--- src/rtl/alu_pkg.sv ---
// alu_pkg: mul/div op encodings and FSM state type.
// Shared by the decoder and alu_muldiv.
package alu_pkg;

  localparam int MD_DATA_WIDTH = 32;

  typedef enum logic [2:0] {
    MD_MULT  = 3'd0,
    MD_MULTU = 3'd1,
    MD_DIV   = 3'd2,
    MD_DIVU  = 3'd3,
    MD_MTHI  = 3'd4,
    MD_MTLO  = 3'd5
  } md_op_t;

  typedef enum logic [1:0] {
    MD_IDLE = 2'd0,
    MD_RUN  = 2'd1,
    MD_FIX  = 2'd2
  } md_state_t;

  function automatic logic md_is_signed(md_op_t op);
    return (op == MD_MULT) || (op == MD_DIV);
  endfunction

  function automatic logic md_is_div(md_op_t op);
    return (op == MD_DIV) || (op == MD_DIVU);
  endfunction

  function automatic logic md_is_arith(md_op_t op);
    return (op == MD_MULT) || (op == MD_MULTU) ||
           (op == MD_DIV)  || (op == MD_DIVU);
  endfunction

endpackage

--- src/rtl/md_step.sv ---
// md_step: one radix-2 iteration, shift-add multiply or restoring divide.
// Ports: mode_i (1=divide), acc_i/acc_o (2W+1 accumulator), opnd_i (W operand).
module md_step
  import alu_pkg::*;
#(
  parameter int W = MD_DATA_WIDTH
) (
  input  logic           mode_i,
  input  logic [2*W:0]   acc_i,
  input  logic [W-1:0]   opnd_i,
  output logic [2*W:0]   acc_o
);

  logic [W:0]   sum;
  logic [W:0]   rem;
  logic [W:0]   diff;
  logic [2*W:0] sh;

  always_comb begin
    sum   = {1'b0, acc_i[2*W-1:W]} + {1'b0, opnd_i};
    sh    = {acc_i[2*W-1:0], 1'b0};
    rem   = sh[2*W:W];
    diff  = rem - {1'b0, opnd_i};
    acc_o = '0;
    if (mode_i) begin
      // remainder lives in the upper W+1 bits, quotient shifts in at bit 0
      if (rem >= {1'b0, opnd_i}) begin
        acc_o = {diff, sh[W-1:1], 1'b1};
      end else begin
        acc_o = sh;
      end
    end else begin
      // multiplier is consumed from bit 0 as the product shifts in on top
      if (acc_i[0]) begin
        acc_o = {1'b0, sum, acc_i[W-1:1]};
      end else begin
        acc_o = {1'b0, acc_i[2*W:1]};
      end
    end
  end

endmodule

--- src/rtl/alu_muldiv.sv ---
// alu_muldiv: multi-cycle MULT/MULTU/DIV/DIVU unit owning HI/LO, plus MTHI/MTLO.
// Ports: clk, rst_n (sync), start/op/a/b request, flush; busy, done, hi, lo.
module alu_muldiv
  import alu_pkg::*;
#(
  parameter int DATA_WIDTH = MD_DATA_WIDTH
) (
  input  logic                  clk,
  input  logic                  rst_n,
  input  logic                  start,
  input  md_op_t                op,
  input  logic [DATA_WIDTH-1:0] a,
  input  logic [DATA_WIDTH-1:0] b,
  input  logic                  flush,
  output logic                  busy,
  output logic                  done,
  output logic [DATA_WIDTH-1:0] hi,
  output logic [DATA_WIDTH-1:0] lo
);

  localparam int W = DATA_WIDTH;
  localparam int CNT_WIDTH = $clog2(DATA_WIDTH) + 1;
  localparam logic [CNT_WIDTH-1:0] LAST = CNT_WIDTH'(W - 1);

  md_state_t state_q, state_d;

  logic [2*W:0]         acc_q, acc_d, acc_step;
  logic [W-1:0]         opnd_q, opnd_d;
  logic [W-1:0]         hi_q, hi_d;
  logic [W-1:0]         lo_q, lo_d;
  logic [CNT_WIDTH-1:0] cnt_q, cnt_d;
  logic                 div_q, div_d;
  logic                 neg_lo_q, neg_lo_d;
  logic                 neg_hi_q, neg_hi_d;
  logic                 dz_q, dz_d;
  logic                 done_q, done_d;

  logic                 a_neg, b_neg, op_div;
  logic [W-1:0]         a_abs, b_abs;
  logic [2*W-1:0]       prod;
  logic [W-1:0]         quo, rem;

  always_comb begin
    op_div = md_is_div(op);
    a_neg  = md_is_signed(op) & a[W-1];
    b_neg  = md_is_signed(op) & b[W-1];
    a_abs  = a_neg ? (~a + 1'b1) : a;
    b_abs  = b_neg ? (~b + 1'b1) : b;
  end

  md_step #(
    .W (W)
  ) u_step (
    .mode_i (div_q),
    .acc_i  (acc_q),
    .opnd_i (opnd_q),
    .acc_o  (acc_step)
  );

  // sign correction: only two's-complement negation of unsigned results
  always_comb begin
    prod = neg_lo_q ? (~acc_q[2*W-1:0] + 1'b1) : acc_q[2*W-1:0];
    quo  = neg_lo_q ? (~acc_q[W-1:0] + 1'b1) : acc_q[W-1:0];
    rem  = neg_hi_q ? (~acc_q[2*W-1:W] + 1'b1) : acc_q[2*W-1:W];
  end

  always_comb begin
    state_d  = state_q;
    acc_d    = acc_q;
    opnd_d   = opnd_q;
    cnt_d    = cnt_q;
    div_d    = div_q;
    neg_lo_d = neg_lo_q;
    neg_hi_d = neg_hi_q;
    dz_d     = dz_q;
    hi_d     = hi_q;
    lo_d     = lo_q;
    done_d   = 1'b0;
    if (flush) begin
      state_d = MD_IDLE;
    end else begin
      unique case (state_q)
        MD_IDLE: begin
          if (start) begin
            if (op == MD_MTHI) begin
              hi_d = a;
            end else if (op == MD_MTLO) begin
              lo_d = a;
            end else if (md_is_arith(op)) begin
              state_d  = MD_RUN;
              cnt_d    = '0;
              div_d    = op_div;
              acc_d    = {{(W+1){1'b0}}, op_div ? a_abs : b_abs};
              opnd_d   = op_div ? b_abs : a_abs;
              neg_lo_d = a_neg ^ b_neg;
              neg_hi_d = op_div ? a_neg : (a_neg ^ b_neg);
              dz_d     = op_div && (b == '0);
            end
          end
        end
        MD_RUN: begin
          acc_d = acc_step;
          cnt_d = cnt_q + 1'b1;
          if (cnt_q == LAST) begin
            state_d = MD_FIX;
          end
        end
        MD_FIX: begin
          state_d = MD_IDLE;
          done_d  = 1'b1;
          if (div_q) begin
            // divide by zero keeps remainder = dividend after correction
            hi_d = rem;
            lo_d = dz_q ? '1 : quo;
          end else begin
            {hi_d, lo_d} = prod;
          end
        end
        default: begin
          state_d = MD_IDLE;
        end
      endcase
    end
  end

  always_ff @(posedge clk) begin
    if (!rst_n) begin
      state_q  <= MD_IDLE;
      acc_q    <= '0;
      opnd_q   <= '0;
      cnt_q    <= '0;
      div_q    <= 1'b0;
      neg_lo_q <= 1'b0;
      neg_hi_q <= 1'b0;
      dz_q     <= 1'b0;
      hi_q     <= '0;
      lo_q     <= '0;
      done_q   <= 1'b0;
    end else begin
      state_q  <= state_d;
      acc_q    <= acc_d;
      opnd_q   <= opnd_d;
      cnt_q    <= cnt_d;
      div_q    <= div_d;
      neg_lo_q <= neg_lo_d;
      neg_hi_q <= neg_hi_d;
      dz_q     <= dz_d;
      hi_q     <= hi_d;
      lo_q     <= lo_d;
      done_q   <= done_d;
    end
  end

  assign busy = (state_q != MD_IDLE);
  assign done = done_q;
  assign hi   = hi_q;
  assign lo   = lo_q;

endmodule

--- config.mk ---
export PLATFORM = asap7
export DESIGN_NAME = alu_muldiv
export DESIGN_NICKNAME = d
export VERILOG_FILES = /design/src/rtl/alu_pkg.sv /design/src/rtl/md_step.sv /design/src/rtl/alu_muldiv.sv
export SDC_FILE = /design/constraint.sdc
export NUM_CORES = 1
export LEC_CHECK = 0
export BUFFER_PORTS_ARGS = -buffer_cell BUFx2_ASAP7_75t_R
export CAP_MARGIN = 20
export CORE_MARGIN = 1
export CORE_UTILIZATION = 30
export CORNER = TC
export CTS_CLUSTER_DIAMETER = 40
export CTS_CLUSTER_SIZE = 12
export DETAILED_ROUTE_END_ITERATION = 8
export SLEW_MARGIN = 30
export SYNTH_ARGS = -nofsm -noshare
export SYNTH_HDL_FRONTEND = slang
export SYNTH_SLANG_ARGS = --single-unit
--- constraint.sdc ---
# times in ps, capacitances in fF
create_clock -name clk -period 517 [get_ports clk]
set_clock_uncertainty 20 [all_clocks]
set_input_delay 103.4 -clock clk [delete_from_list [all_inputs] [get_ports clk]]
set_output_delay 103.4 -clock clk [all_outputs]
set_load 1 [all_outputs]
Word-level counts from Yosys, hierarchy flattened
Cells that the tools add are included.
{ "op_classes": {"add_sub_neg": 8, "magnitude_cmp": 1, "n_eq_ne": 15, "mux": 38, "bitwise": 12, "reduce_logical": 18} }
{ "op_table": {"columns": ["operator", "n"], "rows": [
  ["32-bit two-way mux", 14],
  ["65-bit two-way mux", 6],
  ["65-bit case mux with 2 select lines", 1],
  ["32-bit by 1-bit adder with 32-bit output, second input constant", 4],
  ["64-bit two-way mux", 2],
  ["32-bit inverter", 4],
  ["32-bit case mux with 2 select lines", 2],
  ["64-bit by 1-bit adder with 64-bit output, second input constant", 1],
  ["64-bit inverter", 1],
  ["32-bit by 32-bit adder with 33-bit output", 1],
  ["33-bit by 32-bit greater-or-equal comparator with 1-bit output", 1],
  ["33-bit by 32-bit subtractor with 33-bit output", 1],
  ["32-bit zero test", 1],
  ["6-bit two-way mux", 4],
  ["2-bit inequality test, second input constant", 7],
  ["6-bit case mux with 2 select lines", 1],
  ["6-bit AND reduction", 2],
  ["2-bit two-way mux", 5],
  ["5-bit AND reduction", 2],
  ["6-bit by 1-bit adder with 6-bit output, second input constant", 1],
  ["3-bit by 2-bit == test with 1-bit output, second input constant", 2],
  ["3-bit == test, second input constant", 2],
  ["6-bit by 5-bit == test with 1-bit output, second input constant", 1],
  ["2-bit nonzero test", 3],
  ["14 further kinds", 23]
]} }
{ "word_totals": {"register_bits": 174, "out_inout_bits": 66} }

Depth between registers and ports, before layout
Gate-level depths: netlist of run 1.
{ "logic_depth": {"word_depth": 10, "depth_mapped": 13, "mapped_depth_nobuf": 12} }

Modules after synthesis
A second synthesis of run 1 with hierarchy kept.
{ "hier_totals": {"hier_cells": 2532, "hier_area_um2": 289.880} }
{ "modules_own_cells": {"columns": ["mod", "instances", "cells_each", "area_each_um2", "seq_area_each_um2"], "rows": [
  ["alu_muldiv", 1, 1544, 183.198, 50.738],
  ["md_step", 1, 988, 106.682, 0.000]
]} }

Least setup slack after synthesis of run 1
No wires, ideal clock.
{ "synth_timing": {"kind": "input to register", "start": "input b[3]", "end": "register acc_q[30]", "setup_time_ps": 6.8, "t_arrival_ps": 489.3, "required_time_ps": 490.2, "slack_ps": 0.9, "stages": 10, "cell_sequence": "OR5x1 OR4x1 OR4x1 OR4x1 OR3x1 NAND2x1 XNOR2x2 OA211x2 OR3x1 OA211x2"} }
{ "synth_via": {"elab_chain_len": 9} }
{ "synth_lines": {"columns": ["element", "line_no", "rtl"], "rows": [
  ["start, declared", "alu_muldiv.sv:13", "input logic [DATA_WIDTH-1:0] b,"],
  ["32-bit inverter", "alu_muldiv.sv:48", "b_abs = b_neg ? (~b + 1'b1) : b;"],
  ["32-bit by 1-bit adder with 32-bit output", "alu_muldiv.sv:48", null],
  ["32-bit two-way mux", "alu_muldiv.sv:48", null],
  ["32-bit two-way mux", "alu_muldiv.sv:93", "acc_d = {{(W+1){1'b0}}, op_div ? a_abs : b_abs};"],
  ["65-bit two-way mux", "alu_muldiv.sv:89", "end else if (md_is_arith(op)) begin"],
  ["65-bit two-way mux", "alu_muldiv.sv:87", "end else if (op == MD_MTLO) begin"],
  ["65-bit two-way mux", "alu_muldiv.sv:85", "if (op == MD_MTHI) begin"],
  ["65-bit two-way mux", "alu_muldiv.sv:84", "if (start) begin"],
  ["65-bit case mux with 2 select lines", "alu_muldiv.sv:82", "unique case (state_q)"],
  ["end signal, assigned", "alu_muldiv.sv:129", "acc_q <= '0;"],
  ["end signal, assigned", "alu_muldiv.sv:141", "acc_q <= acc_d;"],
  ["end, declared", "alu_muldiv.sv:27", "logic [2*W:0] acc_q, acc_d, acc_step;"]
]} }
Every way passes these cells. The select of a mux whose other input is x is not followed.
A chain may end at the register's enable or synchronous reset.

Final worst setup path of run 1
{ "layout_timing": {"start": "register opnd_q[13]", "end": "register acc_q[54]"} }
{ "layout_via": {"elab_chain_len": 4, "word_cells_on_any_way": 7, "cone_classes": "add/sub: 2; order compare: 1; mux: 4"} }
{ "layout_lines": {"columns": ["element", "line_no", "rtl"], "rows": [
  ["start, declared", "alu_muldiv.sv:28", "logic [W-1:0] opnd_q, opnd_d;"],
  ["start signal, assigned", "alu_muldiv.sv:142", "opnd_q <= opnd_d;"],
  ["33-bit by 32-bit subtractor with 33-bit output (tied with other cells)", "md_step.sv:23", "diff = rem - {1'b0, opnd_i};"],
  ["65-bit two-way mux or 64-bit two-way mux (tied branches)", "md_step.sv:27, md_step.sv:34", null],
  ["65-bit two-way mux (*)", "md_step.sv:25", "if (mode_i) begin"],
  ["65-bit case mux with 2 select lines (*)", "alu_muldiv.sv:82", null]
]} }
Every way passes the cells marked *; elsewhere a longest branch is shown, timed or not.

==> impl_metrics.toml, run 1 <==
[detailed_routing]
m2_length_microns = 3410
first_pass_iters = 5
antenna_left = 0
drt_first_iter_violations = 716
dr_wl_m4_microns = 1400
wl_m3_microns = 4111
vias_per_cell = 8.755
drt_wl_total_microns = 9146
vias = 24340
remaining_drc_errors = 0
wl_per_cell_microns = 3.290

[setup_path]
cp_data_arrival_time_ps = 552
path_max_fanout = 13
worst-setup-path-type = "flip-flop to flip-flop"
end_kind = "flip-flop"
cp-start-kind = "flip-flop"
cp.required_ps = 571

[placement]
place_area_sq_um = 296.3
dp_slack_ps = -36.66
numPortBuffers = 136
gp_congestion = 0.6593
dp_hpwl_microns = 7385

[logic_synthesis]
yosys.area_share.simple = 0.2478
synth_warnings = 1
synth_seq_area_share = 0.1842
synth_compound_area_frac = 0.3070
synthFlopType = "DFFHQNx1"
synthAdderAreaFrac = 0.02054
netlist_area_sq_um = 275.5
yosysUniqueCellTypes = 43
synth_fp_nets = 2417
ys_async_sr_fraction = 0
synth_comb_area_leader = "compound AO/OA/AOI/OAI gates"
synth_xor_area_frac = 0.1586
syn_avg_cell_area_sq_um = 0.1175
synthCells = 2344
ys_ff_latch = 174

[timing]
fin_tns_setup_ps = 0
hold_viol = 0
grt_setup_unrepaired = "false"
worstMarginPinSlew_ps = 173.8
min_period_ps = 498.6
period_share = 0.9644
slew_headroom = 0.4569
setup_ws_ps = 18.40
drv_slew = 0
setup_viol = 0
max_freq_mhz = 2006

[power]
leakage_nw = 305.1
pwr_density_cell_nw_per_um2 = 5048
max-vdd-ir-drop_mv = 3.524
p_total_mw = 1.536

[clock_tree]
cts_resized = 0
cts_setup_buffers = 0
cts_hold_buf = 0
clk_pin_slew_ps = 14
clk_latency_ps = 87
clock-sinks = 174
cts-root-buf = "BUFx8"
htreeDepth = 4
numCtsBuffers = 17
cts_max_path_buffers = 2
cts_tree = "done"

[final_layout]
layout_commonest_cell = "OA211x2"
synthToLayoutAreaGrowth_pct = 10.43
drive_gt1_frac = 0.5224
layout_common_cells = "OA211x2, XNOR2x2, INVx1"
design_area_sq_um = 304.2
diodes = 0
fin_nets = 2562

[global_route]
grt_max_degree = 69
grt_pass1_vias = 20660
grt_pass1_wl_microns = 12980
grt.overflow.total = 0
track_usage = 0.1028

[die]
core.rowCount = 111
core_sq_um = 906.3
fp.dieW_microns = 32.30
die_y_microns = 32.30
initial_utilization = 0.3040
die_area_sq_um = 1043
io_pins = 137

[flow_run]
cap_violations = 0

[min_path]
min-delay-path-class = "flip-flop to flip-flop"

[run_status]
status = "completed"
flip-flops by register name, indices dropped and copies added, names as in the netlist:
signal	count
cnt_q	6
div_q	1
done	1
acc_q	65
hi	32
lo	32
neg_lo_q	1
opnd_q	32
state_q	2
neg_hi_q	1
dz_q	1
cell usage after synthesis, drive strengths merged (30+ instances only):
cell type / instances / area (sq um)
XNOR2: 216 / 34.88
OA211: 205 / 23.91
BUF: 195 / 14.35
INV: 187 / 8.209
AND2: 177 / 15.48
DFFHQN: 174 / 50.74
NAND2: 158 / 13.82
OA21: 152 / 15.51
AO21: 148 / 12.95
OR3: 111 / 9.710
AND3: 94 / 8.223
OR2: 67 / 5.861
XOR2: 55 / 8.821
AND4: 49 / 5.001
MAJ: 40 / 5.249
AO221: 37 / 5.395
NOR2: 35 / 3.062
AOI211: 30 / 5.249
path summary, 6_finish.rpt:
check	start	cells past startpoint	end	slack [ps]
setup / recovery	opnd_q[13]	11	acc_q[54]	18
hold / removal	hi[25]	1	hi[25]	38
setup reg to reg	opnd_q[13]	11	acc_q[54]	18
hold reg to reg	hi[25]	1	hi[25]	38
report_power, final:
part / switching (mW) / total, mW / internal [mW] / leakage [nW]
registers: 0.0207 / 0.444 / 0.423 / 38.6
logic: 0.302 / 0.622 / 0.320 / 255
clock network: 0.188 / 0.469 / 0.281 / 11.4
metrics by stage:
stage	hold WS [ps]	util	std cells
6_report	38.00	0.3357	2780
5_1_grt	40.73	0.3357	2780
4_1_cts	38.78	0.3357	2780
3_5_place_dp	38.42	0.3270	2748
3_3_place_gp	38.15	0.3263	2744
2_1_floorplan	36.38	-	2344
layer usage:
metal  track usage  vias to the layer above  share of wire
M2          0.2393                    13670           0.37
M1               -                     8588              -
M4         0.05228                      214           0.15
M5         0.02117                        6          0.024
M3          0.1914                     1863           0.45
M6               0                        0        0.00055
M7               0                        -              0
worst max-delay path: stages (launching register included):
cell      delay (ps)
DFFHQNx1          79
XNOR2x2           49
AND2x2            23
OA211x2           35
AO21x1            32
OA211x2           40
OR4x2             58
BUFx6f            30
OA21x2            23
XNOR2x1           19
AO221x1           35
OA211x2           37
cell families after synthesis:
kind of cell	Yosys count
AO/OA/AOI/OAI	724
AND/OR/NAND/NOR	751
XOR/XNOR	271
buffers and inverters	382
adder cells (fa/ha/maj)	42
flip-flops	174
final cells by class:
type	count	area [sq um]
inverters	187	8.238
well taps	278	8.106
flip-flops and latches	174	50.75
clock inverters	7	1.152
repair buffers	321	27.05
multi-input cells	1788	202.2
clock buffers	25	6.736
fillers	4232	602.1
(Power assumes the default switching activity.)
==> inputs of run 2 (changes only) <==
Settings changed: CORE_UTILIZATION 30 to 45.
Clock period 517 ps to 515 ps, I/O delays scaled along.
==> impl_metrics.toml, run 2 (same netlist as run 1, synthesis figures left out) <==
[run_status]
status = "completed"

[timing]
grt_setup_unrepaired = "false"
worstMarginPinSlew_ps = 178.7
period_share = 0.9759
hold_viol = 0
setup_viol = 0
max_freq_mhz = 1990
slew_headroom = 0.4415
drv_slew = 0
whs_ps = 38.05
min_period_ps = 502.6

[final_layout]
largest_reg_flops = 65
fillers = 3198
layout_common_cells = "OA211x2, XNOR2x2, INVx1"
synthToLayoutAreaGrowth_pct = 9.606
drive_gt1_frac = 0.5216
fin_nets = 2559
diodes = 0
layout_commonest_cell = "OA211x2"
regMostFlops = "acc_q"

[min_path]
whs_path_depth = 1
min-delay-path-class = "flip-flop to flip-flop"

[setup_path]
cp.required_ps = 570
worst-setup-path-type = "flip-flop to flip-flop"
end_kind = "flip-flop"
rr_worst_depth = 13
cp_data_arrival_time_ps = 557
path_max_fanout = 21
cp-start-kind = "flip-flop"

[clock_tree]
htreeDepth = 4
cts-root-buf = "BUFx8"
cts_tree = "done"
clk_latency_ps = 86
cts_max_path_buffers = 2
cts_setup_buffers = 0
numCtsBuffers = 17
cts_resized = 0
cts_hold_buf = 0
clk_pin_slew_ps = 14
clock-sinks = 174

[detailed_routing]
first_pass_iters = 4
vias_per_cell = 9.004
drt_first_iter_violations = 632
drt_wl_total_microns = 8834
remaining_drc_errors = 0
wl_per_cell_microns = 3.296
antenna_left = 0
vias = 24130

[die]
initial_utilization = 0.4543
die_y_microns = 26.74
core.rowCount = 91
die_area_sq_um = 715.1
core_sq_um = 606.3
io_pins = 137
fp.dieW_microns = 26.74

[global_route]
grt.overflow.total = 0
busiest_layer = "M2"
grt_pass1_vias = 20360
grt_max_degree = 69
gr-usage-m2 = 0.3526
grt_use_m4 = 0.05367
use_m3 = 0.2794
grt_pass1_wl_microns = 12560
track_usage = 0.1459

[power]
p_total_mw = 1.553
pwr_density_cell_nw_per_um2 = 5142
leakage_nw = 305.2
max-vdd-ir-drop_mv = 3.049

[placement]
dp_hpwl_microns = 7054
numPortBuffers = 136
gp_congestion = 0.6548

[flow_run]
cap_violations = 0
run 2: critical path: stages, from the launching register on:
cell and delay [ps]:
DFFHQNx1 53, INVx1 18, AND2x2 25, FAx1 27, MAJx2 38, OA211x2 37, OA21x2 31, OA211x2 36
OR4x2 53, BUFx6f 30, AND2x2 29, XNOR2x2 25, AO221x1 30, OA211x2 35
run 2: through the flow:
step | std cells | setup TNS (ps) | area, sq um | utilization | setup WS, ps
2_1_floorplan | 2344 | 0 | 275.5 | - | 2.598
3_3_place_gp | 2645 | -97.33 | 292.7 | 0.4827 | -17.66
3_5_place_dp | 2647 | -124.6 | 293.0 | 0.4832 | -22.33
4_1_cts | 2678 | 0 | 301.6 | 0.4975 | 17.61
5_1_grt | 2680 | 0 | 301.9 | 0.4980 | 1.813
6_report | 2680 | 0 | 301.9 | 0.4980 | 12.40
run 2: where the power goes:
part | internal [mW] | switching [mW] | leakage [nW]
registers | 0.424 | 0.0205 | 38.6
clock network | 0.280 | 0.205 | 11.8
logic | 0.319 | 0.304 | 255
run 2: layer usage:
metal	vias to the layer above	wire [microns]	share of wire
M6	2	1	0.00011
M4	171	1283	0.15
M5	6	165	0.019
M3	1910	4072	0.46
M7	-	5	0.00057
M2	13460	3306	0.37
M1	8579	-	-
run 2: path summary, 6_finish.rpt:
check | slack, ps | startpoint | endpoint
max | 12 | opnd_q[0] | acc_q[34]
min | 38 | hi[24] | hi[24]
max reg2reg | 12 | opnd_q[0] | acc_q[34]
min reg2reg | 38 | hi[24] | hi[24]
run 2: final cells by class:
cell class                 instances  area (sq um)  share of cell area
clock buffer                      21         6.371             0.02110
clock inverter                    10         2.304            0.007630
inverter                         187         8.238             0.02728
multi-input combinational       1788         202.2              0.6696
sequential                       174         50.75              0.1681
tap                              182         5.307             0.01758
timing repair buffer             318         26.78             0.08871
